==> src/rtl/mem_bus_arb_if.sv <==
// rtl/mem_bus_arb_if.sv - fetch/LSU/bus signal bundle for the memory bus arbiter

interface mem_bus_arb_if #(
    parameter int AW = 32,
    parameter int DW = 32
);
    logic              ifu_req;
    logic [AW-1:0]     ifu_addr;
    logic              ifu_gnt;
    logic              ifu_rvalid;
    logic [DW-1:0]     ifu_rdata;

    logic              lsu_req;
    logic              lsu_we;
    logic [DW/8-1:0]   lsu_be;
    logic [AW-1:0]     lsu_addr;
    logic [DW-1:0]     lsu_wdata;
    logic              lsu_gnt;
    logic              lsu_rvalid;
    logic [DW-1:0]     lsu_rdata;

    logic              flush;
    logic              stall_req;

    logic              bus_req;
    logic              bus_we;
    logic [DW/8-1:0]   bus_be;
    logic [AW-1:0]     bus_addr;
    logic [DW-1:0]     bus_wdata;
    logic              bus_gnt;
    logic              bus_rvalid;
    logic [DW-1:0]     bus_rdata;

    // Arbiter side
    modport slave (
        input  ifu_req, ifu_addr,
        output ifu_gnt, ifu_rvalid, ifu_rdata,
        input  lsu_req, lsu_we, lsu_be, lsu_addr, lsu_wdata,
        output lsu_gnt, lsu_rvalid, lsu_rdata,
        input  flush,
        output stall_req,
        output bus_req, bus_we, bus_be, bus_addr, bus_wdata,
        input  bus_gnt, bus_rvalid, bus_rdata
    );

    // Requester and memory side
    modport master (
        output ifu_req, ifu_addr,
        input  ifu_gnt, ifu_rvalid, ifu_rdata,
        output lsu_req, lsu_we, lsu_be, lsu_addr, lsu_wdata,
        input  lsu_gnt, lsu_rvalid, lsu_rdata,
        output flush,
        input  stall_req,
        input  bus_req, bus_we, bus_be, bus_addr, bus_wdata,
        output bus_gnt, bus_rvalid, bus_rdata
    );
endinterface

==> src/rtl/mem_bus_arb.sv <==
// rtl/mem_bus_arb.sv - LSU-over-IFU memory bus arbiter with anti-starvation and fetch flush

module mem_bus_arb #(
    parameter int AW         = 32,
    parameter int DW         = 32,
    parameter int STARVE_MAX = 4
) (
    input  logic          clk,
    input  logic          rst_n,
    mem_bus_arb_if.slave  port
);
    localparam int BW = DW / 8;
    localparam int CW = $clog2(STARVE_MAX + 1);
    localparam logic [CW-1:0] STARVE_LIM = CW'(STARVE_MAX);

    typedef enum logic [1:0] {S_IDLE, S_REQ, S_RESP} state_t;

    state_t          state_q, state_d;
    logic            owner_ifu_q;
    logic            drop_q;
    logic [CW-1:0]   starve_q;
    logic [AW-1:0]   addr_q;
    logic            we_q;
    logic [BW-1:0]   be_q;
    logic [DW-1:0]   wdata_q;
    logic            ifu_rvalid_q, lsu_rvalid_q;
    logic [DW-1:0]   ifu_rdata_q, lsu_rdata_q;

    logic            idle;
    logic            ifu_win, lsu_win;
    logic            resp_fire;
    logic            ifu_deliver;

    always_comb begin
        idle        = (state_q == S_IDLE);
        ifu_win     = idle & port.ifu_req & (~port.lsu_req | (starve_q == STARVE_LIM));
        lsu_win     = idle & port.lsu_req & ~ifu_win;
        resp_fire   = (state_q == S_RESP) & port.bus_rvalid;
        // A flush arriving with the response still kills it
        ifu_deliver = resp_fire & owner_ifu_q & ~drop_q & ~port.flush;

        state_d = state_q;
        case (state_q)
            S_IDLE:  if (ifu_win | lsu_win) state_d = S_REQ;
            S_REQ:   if (port.bus_gnt)      state_d = S_RESP;
            S_RESP:  if (port.bus_rvalid)   state_d = S_IDLE;
            default: state_d = S_IDLE;
        endcase
    end

    always_ff @(posedge clk or negedge rst_n) begin
        if (!rst_n) state_q <= S_IDLE;
        else        state_q <= state_d;
    end

    always_ff @(posedge clk or negedge rst_n) begin
        if (!rst_n) begin
            owner_ifu_q  <= 1'b0;
            drop_q       <= 1'b0;
            starve_q     <= '0;
            addr_q       <= '0;
            we_q         <= 1'b0;
            be_q         <= '0;
            wdata_q      <= '0;
            ifu_rvalid_q <= 1'b0;
            lsu_rvalid_q <= 1'b0;
            ifu_rdata_q  <= '0;
            lsu_rdata_q  <= '0;
        end else begin
            if (ifu_win) begin
                owner_ifu_q <= 1'b1;
                addr_q      <= port.ifu_addr;
                we_q        <= 1'b0;
                be_q        <= '1;
                wdata_q     <= '0;
            end else if (lsu_win) begin
                owner_ifu_q <= 1'b0;
                addr_q      <= port.lsu_addr;
                we_q        <= port.lsu_we;
                be_q        <= port.lsu_be;
                wdata_q     <= port.lsu_wdata;
            end

            // Counts LSU wins that left a waiting fetch behind
            if (idle) begin
                if (ifu_win || !port.ifu_req)
                    starve_q <= '0;
                else if (lsu_win && starve_q != STARVE_LIM)
                    starve_q <= starve_q + 1'b1;
            end

            if (state_d == S_IDLE)
                drop_q <= 1'b0;
            else if (!idle && owner_ifu_q && port.flush)
                drop_q <= 1'b1;

            ifu_rvalid_q <= ifu_deliver;
            lsu_rvalid_q <= resp_fire & ~owner_ifu_q;
            if (ifu_deliver)
                ifu_rdata_q <= port.bus_rdata;
            if (resp_fire && !owner_ifu_q)
                lsu_rdata_q <= port.bus_rdata;
        end
    end

    assign port.ifu_gnt    = ifu_win;
    assign port.lsu_gnt    = lsu_win;
    assign port.ifu_rvalid = ifu_rvalid_q;
    assign port.ifu_rdata  = ifu_rdata_q;
    assign port.lsu_rvalid = lsu_rvalid_q;
    assign port.lsu_rdata  = lsu_rdata_q;
    assign port.stall_req  = (port.ifu_req & ~ifu_win) | (owner_ifu_q & ~idle & ~drop_q);
    assign port.bus_req    = (state_q == S_REQ);
    assign port.bus_we     = we_q;
    assign port.bus_be     = be_q;
    assign port.bus_addr   = addr_q;
    assign port.bus_wdata  = wdata_q;
endmodule

==> src/flat_wrapper.sv <==
// flat-port wrapper written by rule: the top's interface ports become plain ports
module mem_bus_arb_flat 
#(
    parameter int AW         = 32,
    parameter int DW         = 32,
    parameter int STARVE_MAX = 4
)
  (clk, rst_n, port_ifu_req, port_ifu_addr, port_ifu_gnt, port_ifu_rvalid, port_ifu_rdata, port_lsu_req, port_lsu_we, port_lsu_be, port_lsu_addr, port_lsu_wdata, port_lsu_gnt, port_lsu_rvalid, port_lsu_rdata, port_flush, port_stall_req, port_bus_req, port_bus_we, port_bus_be, port_bus_addr, port_bus_wdata, port_bus_gnt, port_bus_rvalid, port_bus_rdata);
  mem_bus_arb_if #(.AW(AW), .DW(DW)) port_i ();
  input  logic clk;
  input  logic rst_n;
  input wire logic [$bits(port_i.ifu_req)-1:0] port_ifu_req;
  input wire logic [$bits(port_i.ifu_addr)-1:0] port_ifu_addr;
  output wire logic [$bits(port_i.ifu_gnt)-1:0] port_ifu_gnt;
  output wire logic [$bits(port_i.ifu_rvalid)-1:0] port_ifu_rvalid;
  output wire logic [$bits(port_i.ifu_rdata)-1:0] port_ifu_rdata;
  input wire logic [$bits(port_i.lsu_req)-1:0] port_lsu_req;
  input wire logic [$bits(port_i.lsu_we)-1:0] port_lsu_we;
  input wire logic [$bits(port_i.lsu_be)-1:0] port_lsu_be;
  input wire logic [$bits(port_i.lsu_addr)-1:0] port_lsu_addr;
  input wire logic [$bits(port_i.lsu_wdata)-1:0] port_lsu_wdata;
  output wire logic [$bits(port_i.lsu_gnt)-1:0] port_lsu_gnt;
  output wire logic [$bits(port_i.lsu_rvalid)-1:0] port_lsu_rvalid;
  output wire logic [$bits(port_i.lsu_rdata)-1:0] port_lsu_rdata;
  input wire logic [$bits(port_i.flush)-1:0] port_flush;
  output wire logic [$bits(port_i.stall_req)-1:0] port_stall_req;
  output wire logic [$bits(port_i.bus_req)-1:0] port_bus_req;
  output wire logic [$bits(port_i.bus_we)-1:0] port_bus_we;
  output wire logic [$bits(port_i.bus_be)-1:0] port_bus_be;
  output wire logic [$bits(port_i.bus_addr)-1:0] port_bus_addr;
  output wire logic [$bits(port_i.bus_wdata)-1:0] port_bus_wdata;
  input wire logic [$bits(port_i.bus_gnt)-1:0] port_bus_gnt;
  input wire logic [$bits(port_i.bus_rvalid)-1:0] port_bus_rvalid;
  input wire logic [$bits(port_i.bus_rdata)-1:0] port_bus_rdata;
  assign port_i.ifu_req = port_ifu_req;
  assign port_i.ifu_addr = port_ifu_addr;
  assign port_ifu_gnt = port_i.ifu_gnt;
  assign port_ifu_rvalid = port_i.ifu_rvalid;
  assign port_ifu_rdata = port_i.ifu_rdata;
  assign port_i.lsu_req = port_lsu_req;
  assign port_i.lsu_we = port_lsu_we;
  assign port_i.lsu_be = port_lsu_be;
  assign port_i.lsu_addr = port_lsu_addr;
  assign port_i.lsu_wdata = port_lsu_wdata;
  assign port_lsu_gnt = port_i.lsu_gnt;
  assign port_lsu_rvalid = port_i.lsu_rvalid;
  assign port_lsu_rdata = port_i.lsu_rdata;
  assign port_i.flush = port_flush;
  assign port_stall_req = port_i.stall_req;
  assign port_bus_req = port_i.bus_req;
  assign port_bus_we = port_i.bus_we;
  assign port_bus_be = port_i.bus_be;
  assign port_bus_addr = port_i.bus_addr;
  assign port_bus_wdata = port_i.bus_wdata;
  assign port_i.bus_gnt = port_bus_gnt;
  assign port_i.bus_rvalid = port_bus_rvalid;
  assign port_i.bus_rdata = port_bus_rdata;
  mem_bus_arb #(.AW(AW), .DW(DW), .STARVE_MAX(STARVE_MAX)) u_core (.clk(clk), .rst_n(rst_n), .port(port_i));
endmodule
==> config.mk <==
export PLATFORM = asap7
export DESIGN_NAME = mem_bus_arb_flat
export DESIGN_NICKNAME = d
export VERILOG_FILES = /design/src/rtl/mem_bus_arb_if.sv /design/src/rtl/mem_bus_arb.sv /design/src/flat_wrapper.sv
export SDC_FILE = /design/constraint.sdc
export NUM_CORES = 1
export LEC_CHECK = 0
export ABC_AREA = 0
export BUFFER_PORTS_ARGS = -buffer_cell BUFx4_ASAP7_75t_R
export CAP_MARGIN = 10
export CORE_MARGIN = 2
export CORE_UTILIZATION = 24
export CORNER = TC
export CTS_CLUSTER_SIZE = 14
export DETAILED_ROUTE_END_ITERATION = 16
export SYNTH_ARGS = -nofsm -noshare
export SYNTH_HDL_FRONTEND = slang
export SYNTH_SLANG_ARGS = --single-unit
==> constraint.sdc <==
# times in ps, capacitances in fF
create_clock -name clk -period 470 [get_ports clk]
set_input_delay 94 -clock clk [delete_from_list [all_inputs] [get_ports clk]]
set_output_delay 94 -clock clk [all_outputs]
set_load 10 [all_outputs]
==> asap7_excerpts/config.mk <==
# Excerpt of asap7/config.mk
# The design's config.mk overrides what is set with ?=.
export DONT_USE_CELLS          = *x1p*_ASAP7* *xp*_ASAP7*
export DONT_USE_CELLS          += SDF* ICG*
export MIN_ROUTING_LAYER       ?= M2
export MIN_CLK_ROUTING_LAYER   ?= M4
export MAX_ROUTING_LAYER       ?= M7
==> asap7_excerpts/tech.lef <==
# Excerpt of asap7/lef/asap7_tech_1x_201209.lef
LAYER M2
  TYPE ROUTING ;
  DIRECTION HORIZONTAL ;
  WIDTH 0.018 ;
  PITCH 0.045 0.036 ;
END M2
LAYER M3
  TYPE ROUTING ;
  DIRECTION VERTICAL ;
  PITCH 0.036 ;
  WIDTH 0.018 ;
END M3
LAYER M4
  TYPE ROUTING ;
  DIRECTION HORIZONTAL ;
  PITCH 0.048 ;
  WIDTH 0.024 ;
END M4
LAYER M5
  TYPE ROUTING ;
  DIRECTION VERTICAL ;
  PITCH 0.048 ;
  WIDTH 0.024 ;
END M5
LAYER M6
  TYPE ROUTING ;
  DIRECTION HORIZONTAL ;
  PITCH 0.064 ;
  WIDTH 0.032 ;
END M6
LAYER M7
  TYPE ROUTING ;
  DIRECTION VERTICAL ;
  PITCH 0.064 ;
  WIDTH 0.032 ;
  TYPE ROUTING ;
  DIRECTION VERTICAL ;
END M7
# Excerpt of asap7/lef/asap7sc7p5t_28_R_1x_220121a.lef
SITE asap7sc7p5t
  CLASS CORE ;
  SIZE 0.054 BY 0.270 ;
END asap7sc7p5t
==> asap7_excerpts/setRC.tcl <==
# Excerpt of asap7/setRC.tcl
# kohm/um and fF/um, for estimates until the routed wires are extracted.
set_layer_rc -layer M2 -resistance 4.62311E-02 -capacitance 1.84542E-01
set_layer_rc -layer M3 -resistance 3.63251E-02 -capacitance 1.53955E-01
set_layer_rc -layer M4 -resistance 2.03083E-02 -capacitance 1.89434E-01
set_layer_rc -layer M5 -resistance 1.93005E-02 -capacitance 1.71593E-01
set_layer_rc -layer M6 -resistance 1.18619E-02 -capacitance 1.76146E-01
set_layer_rc -layer M7 -resistance 1.25311E-02 -capacitance 1.47030E-01
set_wire_rc -signal -resistance 3.23151E-02 -capacitance 1.73323E-01
set_wire_rc -clock -resistance 5.13971E-02 -capacitance 1.44549E-01
==> asap7_excerpts/cells.lib <==
/* Excerpt of the cell library that the flow read, with its values unchanged. Cells: for some kinds
   of gate, the type with the most instances after synthesis. Some cells of the worst setup path
   after synthesis are included. Some of that path's arcs have their delay table, with only the
   index points near the path's slews and loads. The other tables are samples, cut to their first
   index points. Units and nominal conditions, the same in each file, are given once. Everything
   else is left out. */
/* asap7/lib/NLDM/asap7sc7p5t_AO_RVT_TT_nldm_211120.lib.gz */
library (asap7sc7p5t_AO_RVT_TT_nldm_211120) {
  delay_model : table_lookup;
  capacitive_load_unit (1,ff);
  leakage_power_unit : "1pW";
  time_unit : "1ps";
  voltage_unit : "1V";
  input_threshold_pct_fall : 50;
  input_threshold_pct_rise : 50;
  nom_temperature : 25;
  nom_voltage : 0.7;
  output_threshold_pct_fall : 50;
  output_threshold_pct_rise : 50;
  slew_lower_threshold_pct_fall : 10;
  slew_lower_threshold_pct_rise : 10;
  slew_upper_threshold_pct_fall : 90;
  slew_upper_threshold_pct_rise : 90;
  operating_conditions (PVT_0P7V_25C) {
    process : 1;
    temperature : 25;
    voltage : 0.7;
  }
  cell (AO21x1_ASAP7_75t_R) {
    area : 0.08748;
    leakage_power () {
      value : 121.333;
    }
    pin (Y) {
      direction : output;
      function : "(A1 * A2) + (B)";
    }
    pin (A1) {
      direction : input;
      capacitance : 0.556025;
    }
    pin (A2) {
      direction : input;
      capacitance : 0.57002;
    }
    pin (B) {
      direction : input;
      capacitance : 0.570737;
    }
  }
}
/* asap7/lib/NLDM/asap7sc7p5t_INVBUF_RVT_TT_nldm_220122.lib.gz */
library (asap7sc7p5t_INVBUF_RVT_TT_nldm_211120) {
  lu_table_template (delay_template_7x7_x1) {
    variable_1 : input_net_transition;
    variable_2 : total_output_net_capacitance;
  }
  cell (BUFx2_ASAP7_75t_R) {
    area : 0.0729;
    pin (Y) {
      direction : output;
      function : "A";
      timing () {
        related_pin : "A";
        timing_sense : positive_unate;
        timing_type : combinational;
        cell_rise (delay_template_7x7_x1) {
          index_1 ("5, 10");
          index_2 ("2.88, 5.76");
          values ( \
            "20.4947, 26.5415", \
            "22.2233, 28.3809" \
          );
        }
      }
    }
    pin (A) {
      direction : input;
      capacitance : 0.534279;
    }
  }
  cell (BUFx6f_ASAP7_75t_R) {
    area : 0.1458;
    pin (Y) {
      direction : output;
      function : "A";
      timing () {
        related_pin : "A";
        timing_sense : positive_unate;
        timing_type : combinational;
        cell_fall (delay_template_7x7_x1) {
          index_1 ("5, 10, 20, 40");
          index_2 ("2.88, 5.76, 11.52, 23.04");
          values ( \
            "15.8558, 18.1043, 21.8641, 28.5753", \
            "17.6858, 19.9362, 23.7036, 30.4251", \
            "21.2604, 23.4789, 27.2467, 33.9522", \
            "27.2737, 29.6023, 33.501, 40.2615" \
          );
        }
      }
    }
    pin (A) {
      direction : input;
      capacitance : 1.20287;
    }
  }
  cell (INVx1_ASAP7_75t_R) {
    area : 0.04374;
    leakage_power () {
      value : 51.1588;
    }
    pin (Y) {
      direction : output;
      function : "!A";
      timing () {
        related_pin : "A";
        timing_sense : negative_unate;
        timing_type : combinational;
        cell_fall (delay_template_7x7_x1) {
          index_1 ("10, 20, 40, 80");
          index_2 ("0.72, 1.44, 2.88");
          values ( \
            "7.71302, 10.1596, 14.8368", \
            "10.1061, 13.3743, 18.4017", \
            "13.269, 17.8226, 24.5832", \
            "17.3575, 23.7179, 33.1966" \
          );
        }
      }
    }
    pin (A) {
      direction : input;
      capacitance : 0.619928;
    }
  }
}
/* asap7/lib/NLDM/asap7sc7p5t_OA_RVT_TT_nldm_211120.lib.gz */
library (asap7sc7p5t_OA_RVT_TT_nldm_211120) {
  lu_table_template (delay_template_7x7_x1) {
    variable_1 : input_net_transition;
    variable_2 : total_output_net_capacitance;
  }
  cell (OA211x2_ASAP7_75t_R) {
    area : 0.11664;
    pin (Y) {
      direction : output;
      function : "(A1 * B * C) + (A2 * B * C)";
      timing () {
        related_pin : "A1";
        timing_sense : positive_unate;
        timing_type : combinational;
        cell_fall (delay_template_7x7_x1) {
          index_1 ("5, 10, 20");
          index_2 ("1.44, 2.88, 5.76");
          values ( \
            "31.6938, 35.6554, 42.0302", \
            "32.9037, 36.8356, 43.1907", \
            "35.2463, 39.199, 45.577" \
          );
        }
      }
    }
    pin (A1) {
      direction : input;
      capacitance : 0.488092;
    }
    pin (A2) {
      direction : input;
      capacitance : 0.516908;
    }
    pin (B) {
      direction : input;
      capacitance : 0.393812;
    }
    pin (C) {
      direction : input;
      capacitance : 0.404454;
    }
  }
}
/* asap7/lib/NLDM/asap7sc7p5t_SEQ_RVT_TT_nldm_220123.lib */
library (asap7sc7p5t_SEQ_RVT_TT_nldm_220123) {
  power_lut_template (passive_power_template_7x1) {
    variable_1 : input_transition_time;
  }
  cell (DFFASRHQNx1_ASAP7_75t_R) {
    area : 0.37908;
    leakage_power () {
      value : 288.555;
    }
    pin (QN) {
      direction : output;
      function : "IQN";
    }
    pin (CLK) {
      direction : input;
      capacitance : 0.462899;
      internal_power () {
        when : "(!D * !RESETN * !SETN * !QN)";
        rise_power (passive_power_template_7x1) {
          index_1 ("5, 10");
          values ( \
            "0.267014, 0.264108" \
          );
        }
      }
    }
    pin (D) {
      direction : input;
      capacitance : 0.561679;
    }
    pin (RESETN) {
      direction : input;
      capacitance : 0.73979;
    }
    pin (SETN) {
      direction : input;
      capacitance : 1.07945;
    }
    ff (IQN,IQNN) {
      clear : "!SETN";
      clocked_on : "CLK";
      next_state : "!D";
      preset : "!RESETN";
    }
  }
}
/* asap7/lib/NLDM/asap7sc7p5t_SIMPLE_RVT_TT_nldm_211120.lib.gz */
library (asap7sc7p5t_SIMPLE_RVT_TT_nldm_211120) {
  cell (AND2x2_ASAP7_75t_R) {
    area : 0.08748;
    leakage_power () {
      value : 149.786;
    }
    pin (Y) {
      direction : output;
      function : "(A * B)";
    }
    pin (A) {
      direction : input;
      capacitance : 0.483326;
    }
    pin (B) {
      direction : input;
      capacitance : 0.526322;
    }
  }
}
; Cells and area after synthesis, for the excerpt's cell types
[synth_cell_usage]
columns = lib_cell, n, area_um2
row1 = INVx1, 147, 6.430
row2 = DFFASRHQNx1, 142, 53.829
row3 = AND2x2, 64, 5.599
row4 = AO21x1, 58, 5.074
row5 = BUFx2, 16, 1.166
row6 = BUFx6f, 10, 1.458
row7 = OA211x2, 2, 0.233
row8 = types not in the excerpt (22), 148, 17.423
row9 = total, 587, 91.212

; Cell delays on the worst setup path before layout
; No wires, ideal clock.
[synth_path_start]
path_type = in2out
port_arrival_ps = 94.0
[synth_arcs]
columns = lib_cell, pins, edges, in_slew_ps, fanout, load_cap_fF, arc_delay_ps, t_out_ps
row1 = BUFx2, A -> Y, rise -> rise, 0.0, 9, 5.39, 23.9, 117.9
row2 = INVx1, A -> Y, rise -> fall, 27.3, 2, 1.45, 15.1, 133.0
row3 = OA211x2, A1 -> Y, fall -> fall, 16.4, 1, 1.20, 33.7, 166.7
row4 = BUFx6f, A -> Y, fall -> fall, 14.8, 7, 7.27, 22.6, 189.4
row5 = BUFx6f, A -> Y, fall -> fall, 13.0, 10, 17.62, 28.3, 217.7
[synth_path_end]
t_arrival_ps = 217.7
required_ps = 376.0
slack_ps = 158.3

==> impl_results.md <==
- Number of synthesis warnings: 1
- WL M4: 420 um
- Post-route setup TNS: 0 ps
- CTS root buf: BUFx4
- CTS Hold Buffers Added: 0
- Reg area: 53.8 um^2
- Post-synth design cell area: 91.2 um^2
- Distinct cells, synth: 29
- Crit Path Category: flop to output pin
- CP arrival: 299 ps
- CP delay by family, top: flip-flops
- Avg Vias per Cell: 5.96
- Largest net degree at the start of global routing: 70
- Final Max Tran Viols: 0
- Global-route wire length before repair: 3970 um
- Post-CTS setup buffers: 0
- Max stage delay cell, worst path: DFFASRHQNx1
- Fmax: 2540 MHz
- Row cnt: 71
- Filler Cell Count: 1800
- Peak supply drop: 3.70 mV
- # IOs: 279
- Largest stage delay, worst path: 72 ps
- Vias in the first global route: 6380
- Period utilisation layout: 0.837
- Hold Vio Cnt, Final: 0
- Wl on M2: 1020 um
- Sequential share of the synthesized area: 0.590
- Core area: 373 um^2
- CTS sink cnt: 142
- Area of the multi-input gates: 27.4 um^2
- Minimum clock period: 393 ps
- CTS clk-pin slew, worst paths: 15 ps
- Initial core utilization: 0.245
- Cell Pwr Density: 18800 nW/um^2
- 1st-pass router iterations: 4
- Hpwl dp: 2020 um
- Syn avg cell area: 0.155 um^2
- WP buf/inv: 2
- Slew Limit Headroom: 0.422
- DIE AREA: 552 um^2
- Post-synth ARST share: 1.00
- DR iter-0 viols: 219
- WP data required: 376 ps
- Critical path cell sequence: INVx2, OR3x1, AND3x1, OA21x2, BUFx4
- Top FF cell, synth: DFFASRHQNx1
- RSZ-0062 raised after global routing: false
- # diodes: 0
- FF+latch count, synth: 142
- Inst Count DP: 1123
- # Max-Cap Violations: 0
- CTS H-tree depth: 4
- Post-synthesis to final-layout area growth: 45.6%
- Syn Inst Count: 587
- Critical Path Start Type: flop
- Hold Crit Class: input port to asynchronous set/reset pin
- Setup Viol. Count Final: 0
- Clk buf depth: 2
- Critical Path Sink Type: output pin
- CP max FO: 4
- All-layer global routing usage: 0.0582
- Die Ht: 23.5 um
- Outcome: completed
- Buffers on Ports: 278
- TritonCTS clock tree: done
- Die Wd: 23.5 um
- Post-route DRC: 0
- Num CTS Buffers: 17
- Post_cts resized: 0
- Worst Tran Pin Value: 185 ps
- Non-filler cells, final: 1155
- Wire per inst: 2.29 um
- Share of cells above drive strength 1: 0.430
- Routed Antenna Nets: 0
- Final wirelength: 2650 um
- Gp weighted congestion: 0.547
- Worst-skew pair later-pin latency: 85 ps
- Via count: 6886
- Leakage: 96.7 nW
- Fin nets: 1140
- Post-Route Skew: 5.09 ps
- GRT overflow: 0
- DR WL M3: 1020 um
-- power by group --
group	switching, mW	internal (mW)
clock network	0.145	0.212
registers	0.0756	0.582
logic	0.931	0.548
total	1.15	1.34
-- stage by stage --
stage | power (mW) | hold WS (ps) | util | cell area [um^2] | worst slack [ps]
global placement | 2.15 | 59.2 | 0.342 | 128 | 154
finish | 2.49 | 23.2 | 0.356 | 133 | 76.7
CTS | 2.52 | 27.9 | 0.356 | 133 | 71.0
global route | 2.58 | 20.1 | 0.356 | 133 | 62.2
floorplan | 1.76 | 57.5 | - | 97.4 | 158
detailed placement | 2.16 | 59.2 | 0.342 | 128 | 145
-- per-layer routing --
layer,GRT usage,vias up
M1,-,2543
M2,0.124,3683
M3,0.0912,501
M4,0.0482,155
M5,0.0293,4
M6,0,0
M7,0,-
-- kinds of logic after synthesis --
logic type | count (synthesis) | share of synthesized area
AOI/OAI and AO/OA | 145 | 0.188
buffers and inverters | 183 | 0.109
and+or+nand+nor | 116 | 0.112
other | 1 | 0.000480
DFF | 142 | 0.590
-- layout make-up --
cell class,instances,share of cell area
inverters,149,0.0494
well taps,142,0.0312
clock buffers,26,0.0360
repair buffers,287,0.221
clock inverters,6,0.00395
flip-flops and latches,142,0.405
multi-input cells,261,0.206
tie cells,142,0.0468
-- state kept, by name, indices dropped and copies added (netlist names) --
signal	count
u_core.drop_q	1
u_core.owner_ifu_q	1
u_core.port.bus_addr	32
u_core.port.bus_be	4
u_core.port.bus_wdata	32
u_core.port.bus_we	1
u_core.port.ifu_rdata	32
u_core.port.ifu_rvalid	1
u_core.port.lsu_rdata	32
u_core.port.lsu_rvalid	1
u_core.starve_q	3
u_core.state_q	2
-- cells in the final DEF, fill, tap and decap left out, types with 3 or more instances in the layout --
master       instances
BUFx3                5
DFFASRHQNx1        142
AOI22x1              4
AND2x2              64
AO22x2              33
AO21x2               8
INVx1              147
NOR2x1              34
AO221x1             32
TIEHIx1            142
BUFx6f               4
BUFx4              279
AND3x1               4
AO21x1              58
OA21x2               4
BUFx2                3
BUFx10              21
OR3x1                5
INVx3                3
NAND2x1              3
-- path summary, 6_finish.rpt --
path | start | to | slack (ps) | cells after the start
min in group clk | port_lsu_be[0] | u_core.port.bus_be[0] | 34 | 3
max in group asynchronous | rst_n | u_core.port.bus_addr[19] | 315 | 2
worst max-delay path | u_core.starve_q[0] | port_stall_req | 77 | 5
worst min register to register | u_core.port.bus_be[1] | u_core.port.bus_be[1] | 59 | 1
worst max register to register | u_core.state_q[0] | u_core.port.bus_addr[18] | 158 | 4
worst min-delay path | rst_n | u_core.port.lsu_rvalid | 23 | 1
-- worst register-to-register path: cells and delay by family, from the launching register on --
kind | cells | stage delay [ps]
flip-flops | 1 | 81
buffers and inverters | 1 | 36
AND/OR/NAND/NOR | 1 | 40
AO/OA/AOI/OAI | 2 | 134
-- synth_stat cells, drive strengths merged (4+ instances only) --
cell,count,area share
NOR2,34,0.033
BUF,34,0.037
AND3,4,0.0038
INV,149,0.072
OA21,4,0.0045
DFFASRHQN,142,0.59
AND2,64,0.061
AO22,33,0.053
OR3,5,0.0048
AOI22,4,0.0064
AO21,66,0.065
AO221,32,0.051
Note: power is estimated with default switching activity, not from simulation.
